`src/rtl/alarm_zone_controller.sv`:
```
// alarm_zone_controller: multi-zone vehicle alarm FSM with bypass, reprogrammable delays and 1 Hz countdown timer
// Ports:
//   clock, reset (async active-low), tick_1hz (1 s pulse), ignition
//   zone_open / zone_bypass [NUM_ZONES]: zone open flags and trigger bypass mask
//   reprogram, param_sel, param_value: delay register write, forces ARMED
//   status (LED), siren_en, alarm_zones (latched cause), state, timer_value
module alarm_zone_controller #(
    parameter int NUM_ZONES    = 4,
    parameter int TW           = 4,
    parameter int DEF_ARM      = 6,
    parameter int DEF_DRIVER   = 8,
    parameter int DEF_PASS     = 15,
    parameter int DEF_ALARM_ON = 10
) (
    input  logic                 clock,
    input  logic                 reset,
    input  logic                 tick_1hz,
    input  logic                 ignition,
    input  logic [NUM_ZONES-1:0] zone_open,
    input  logic [NUM_ZONES-1:0] zone_bypass,
    input  logic                 reprogram,
    input  logic [1:0]           param_sel,
    input  logic [TW-1:0]        param_value,
    output logic                 status,
    output logic                 siren_en,
    output logic [NUM_ZONES-1:0] alarm_zones,
    output logic [2:0]           state,
    output logic [TW-1:0]        timer_value
);
    typedef enum logic [2:0] {
        ARMED     = 3'd0,
        DISARMED  = 3'd1,
        TRIGGERED = 3'd2,
        SOUNDING  = 3'd3,
        HOLD      = 3'd4,
        DOOR_OPEN = 3'd5,
        ARMING    = 3'd6
    } state_t;

    state_t               st, nst;
    logic [TW-1:0]        count, load_val;
    logic [TW-1:0]        delay [4];
    logic                 running, load, stop, expired, siren_next, status_next;
    logic [NUM_ZONES-1:0] active, az_next;

    assign active      = zone_open & ~zone_bypass;
    assign expired     = running && count == '0;
    assign state       = st;
    assign timer_value = count;

    always_comb begin
        nst      = st;
        load     = 1'b0;
        load_val = '0;
        stop     = 1'b0;
        az_next  = alarm_zones;
        if (reprogram) begin
            nst     = ARMED;
            stop    = 1'b1;
            az_next = '0;
        end else if (ignition && st != DISARMED) begin
            nst  = DISARMED;
            stop = 1'b1;
        end else begin
            case (st)
                ARMED: begin
                    az_next = alarm_zones | active;
                    if (active != '0) begin
                        nst      = TRIGGERED;
                        load     = 1'b1;
                        load_val = active[0] ? delay[1] : delay[2];
                    end
                end
                TRIGGERED: begin
                    az_next = alarm_zones | active;
                    nst     = expired ? SOUNDING : TRIGGERED;
                end
                SOUNDING: begin
                    az_next = alarm_zones | active;
                    if (active == '0) begin
                        nst      = HOLD;
                        load     = 1'b1;
                        load_val = delay[3];
                    end
                end
                HOLD: begin
                    if (active != '0) begin
                        nst  = SOUNDING;
                        stop = 1'b1;
                    end else if (expired) nst = ARMED;
                end
                DISARMED: nst = (!ignition && zone_open[0]) ? DOOR_OPEN : DISARMED;
                DOOR_OPEN: begin
                    if (zone_open == '0) begin
                        nst      = ARMING;
                        load     = 1'b1;
                        load_val = delay[0];
                    end
                end
                ARMING: begin
                    if (zone_open != '0) begin
                        nst  = DOOR_OPEN;
                        stop = 1'b1;
                    end else if (expired) begin
                        nst     = ARMED;
                        az_next = '0;
                    end
                end
                default: nst = ARMED;
            endcase
        end
    end

    // Outputs are registered from the next state so they line up with the state register.
    // Status blinks only while remaining in ARMED; entering ARMED restarts it dark.
    assign siren_next  = nst == SOUNDING || nst == HOLD;
    assign status_next = (nst == TRIGGERED || siren_next) ? 1'b1 :
                         (nst == ARMED && st == ARMED) ? status ^ tick_1hz : 1'b0;

    always_ff @(posedge clock or negedge reset) begin
        if (!reset) begin
            st          <= ARMED;
            count       <= '0;
            running     <= 1'b0;
            alarm_zones <= '0;
            status      <= 1'b0;
            siren_en    <= 1'b0;
            delay[0]    <= TW'(DEF_ARM);
            delay[1]    <= TW'(DEF_DRIVER);
            delay[2]    <= TW'(DEF_PASS);
            delay[3]    <= TW'(DEF_ALARM_ON);
        end else begin
            st          <= nst;
            alarm_zones <= az_next;
            status      <= status_next;
            siren_en    <= siren_next;
            if (reprogram) delay[param_sel] <= (param_value == '0) ? TW'(1) : param_value;
            // Load beats a coincident tick; expiry drops running one cycle after count hits 0.
            if (load) begin
                count   <= load_val;
                running <= 1'b1;
            end else if (stop || expired) running <= 1'b0;
            else if (running && tick_1hz && count != '0) count <= count - TW'(1);
        end
    end
endmodule
```
`config.mk`:
```
export PLATFORM = asap7
export DESIGN_NAME = alarm_zone_controller
export DESIGN_NICKNAME = d
export VERILOG_FILES = /design/src/rtl/alarm_zone_controller.sv
export SDC_FILE = /design/constraint.sdc
export NUM_CORES = 1
export LEC_CHECK = 0
export ABC_AREA = 1
export ABC_CLOCK_PERIOD_IN_PS = 415
export BUFFER_PORTS_ARGS = -buffer_cell BUFx2_ASAP7_75t_R
export CAP_MARGIN = 20
export CORE_MARGIN = 0.5
export CORE_UTILIZATION = 25
export CORNER = BC
export DETAILED_ROUTE_END_ITERATION = 16
export PLACE_DENSITY = 0.41
export SLEW_MARGIN = 20
export SYNTH_ARGS = -nofsm -noshare
export SYNTH_HDL_FRONTEND = slang
export SYNTH_SLANG_ARGS = --single-unit
export TNS_END_PERCENT = 100
```
`constraint.sdc`:
```
# times in ps, capacitances in fF
create_clock -name clock -period 415 [get_ports clock]
set_clock_uncertainty 15 [all_clocks]
set_input_delay 83 -clock clock [delete_from_list [all_inputs] [get_ports clock]]
set_output_delay 83 -clock clock [all_outputs]
set_load 10 [all_outputs]
```
==> metrics.csv <==
metric;value;unit
result of the run;completed;
Clock Latency Late Sink;41;ps
Arr. time, crit path;177;ps
total of endpoints with negative setup slack in the final report;0;
placer's final routability congestion estimate;0.4984;
synthesized-area fraction occupied by xor and xnor cells;0.4911;%
share of final-layout standard cells stronger than drive strength 1;22.98;%
flop2flop setup slack;154;ps
Clock Tree Buf Depth;2;
CTS sink count;30;
total routing resource utilization after global routing;5.307;%
final cell count without fillers;406;
synthesized cell area;32.66;µm²
CORE AREA;128.6;µm²
Post-CTS Setup Repair Bufs;0;
Reg2Reg Launch Point;state[0];
Final Cycle Share;66.18;%
Worst EP required;317;ps
max_slew headroom;64.52;%
clock-pin transition on the worst setup and hold timing paths;16;ps
timing-limited maximum frequency;3641;MHz
worst setup path endpoint;state[2];
sequential cell area fraction in the yosys report;34.82;%
CTS tree;built;
post-synthesis average cell area;0.1251;µm²
cells after synthesis;261;
multi-input combinational cell area;18.27;µm²
quantity of gates resized following cts;0;
leakage component of the power;18.82;nW
pin count of the biggest net entering global routing;31;
number of DRC violations after detailed-routing iteration 0;23;
number of optimization iterations in the first detailed-route pass;3;
largest family of logic cells by synthesized area;simple AND/OR/NAND/NOR gates;
quantity of hold-fixing buffers added after cts;0;
pwr/cell area;11200;nW/µm²
fin crit period;274.6;ps
total of max-cap violations;0;
category of the worst setup path launch point;register;
total wirelength of the detailed-routed design;614;µm
maximum fanout along the worst path;8;
Via Count;2214;
R2R Path End;timer_value[1];
capturing element type of the critical path;output pin;
NumNets Final;340;
Total Neg Setup Slack;0;ps
kind of critical path;reg2out;
half-perimeter wire length after placement;498.2;µm
count of nets left with antenna violations after detail routing;0;
worst-case vdd ir drop;1.547;mV
Seq cells post-synth;30;
root buffer selected by CTS;BUFx4;
average vias per placed instance;5.453;
detailed-route DRC error count;0;
final max-slew violation count;0;
cell count after placement;398;
synthesized-area fraction occupied by and/or/nand/nor cells;34.11;%
Synthesis Warnings;1;
FF/Latch Area;11.37;µm²
# fillers;655;
RSZ-0062 raised after global routing;no;
first-pass GRT wire length;1014;µm
number of port buffers;31;
Adder-Cell Fraction of Synth Area;0;%
compound-cell area share of the yosys netlist;21.34;%
die height;12.43;µm
clock buffer count from CTS;5;
Die X;12.43;µm
post-route total power;435.5;µW
WL/cell;1.512;µm
number of primary I/O pins;32;
total congestion overflow;0;
area delta synth->final;19.02;%
final hold violation count;0;
Cell Rows;42;
number of H-tree branching levels;2;
via count of the first global-routing pass;2087;
DIE AREA;154.5;µm²
Worst Reg2Reg Path Length in Cells;8;
Setup crit start;state[2];
ANT cells;0;
Hold Path Class;reg2reg;
count of different cell masters after synthesis;26;
transition time at the pin with the least slew margin;113.5;ps
Initial Util;25.40;%
==> kinds of logic (layout without fill, tap and decap cells) <==
kind of cell / Yosys count / in the layout
flops: 30 / 30
simple gates: 111 / 111
compound gates: 67 / 67
xor+xnor: 1 / 1
buf+inv: 51 / 83
other cells: 1 / 30
==> registers in the layout (all words and copies together), names as in the netlist <==
signal       count
running          1
delay           16
timer_value      4
state            3
alarm_zones      4
status           1
siren_en         1
==> cells in the final DEF (no fill, tap or decap), types with 2 or more instances in the layout <==
master        n
AND3x1        6
AO21x1       26
AOI21x1      14
BUFx2        31
BUFx4         5
DFFASRHQNx1  30
INVx1        36
INVx2         4
INVx4         3
NAND2x1      31
NAND2x2      10
NAND3x1       5
NOR2x1       48
NOR2x2        5
OA21x2        6
OAI21x1      21
OR2x2         2
TIEHIx1      30
==> layout make-up <==
| cell class | count | area share (%) |
|---|---|---|
| Multi-Input combinational cell | 179 | 47.00 |
| Sequential cell | 30 | 29.26 |
| Tap cell | 84 | 6.302 |
| Timing Repair Buffer | 31 | 5.814 |
| Inverter | 44 | 5.664 |
| Tie cell | 30 | 3.376 |
| Clock buffer | 7 | 2.363 |
| Clock inverter | 1 | 0.2251 |
==> stage by stage <==
step,worst slack [ps],instance area [µm²],util (%),hold WS (ps)
finish,140.4,38.87,30.23,24.53
floorplan,172.3,33.93,-,23.32
CTS,139.9,38.87,30.23,25.32
global route,135.5,38.87,30.23,25.95
detailed placement,139.0,37.86,29.44,25.09
global placement,143.3,37.86,29.44,25.05
==> synthesized netlist by cell type, drive strengths merged <==
| library cell | instances | share of area [%] |
|---|---|---|
| OA21 | 6 | 1.9 |
| INV | 44 | 6.7 |
| AOI21 | 14 | 5.0 |
| AND4 | 1 | 0.31 |
| AND2 | 2 | 0.71 |
| NAND2 | 41 | 13 |
| OR2 | 2 | 0.54 |
| XOR2 | 1 | 0.49 |
| NOR2 | 53 | 15 |
| BUF | 7 | 2.4 |
| AO21 | 26 | 7.0 |
| TIEHI | 1 | 0.13 |
| OAI21 | 21 | 7.5 |
| DFFASRHQN | 30 | 35 |
| NAND3 | 5 | 2.5 |
| AND3 | 7 | 2.2 |
==> how the worst min path moves through the flow <==
stage,startpoint,end,slack [ps],depth (start not counted)
floorplan,alarm_zones[0],alarm_zones[0],23,1
finish,alarm_zones[1],alarm_zones[1],25,1
global route,alarm_zones[1],alarm_zones[1],26,1
global placement,alarm_zones[2],alarm_zones[2],25,1
CTS,alarm_zones[0],alarm_zones[0],25,1
detailed placement,alarm_zones[0],alarm_zones[0],25,1
==> per-layer routing <==
| metal | part of all wire, % | wire [µm] | GRT usage (%) | vias to the layer above |
|---|---|---|---|---|
| M7 | 0 | 0 | 0 | - |
| M6 | 0 | 0 | 0 | 0 |
| M5 | 2.1 | 13 | 1.214 | 0 |
| M4 | 3.3 | 20 | 1.211 | 25 |
| M3 | 52 | 317 | 10.99 | 54 |
| M2 | 43 | 263 | 12.31 | 1234 |
| M1 | - | - | - | 901 |
==> power by group <==
part	total [mW]	internal [mW]	switching, mW
Combinational	0.199	0.0733	0.126
Sequential	0.137	0.114	0.0229
Clock	0.0992	0.0572	0.0420
Total	0.436	0.245	0.191
==> critical path: stages (launching register included) <==
cell and delay (ps):
DFFASRHQNx1 76, INVx4 25, BUFx2 32
Power figures use the tool's default switching activity.
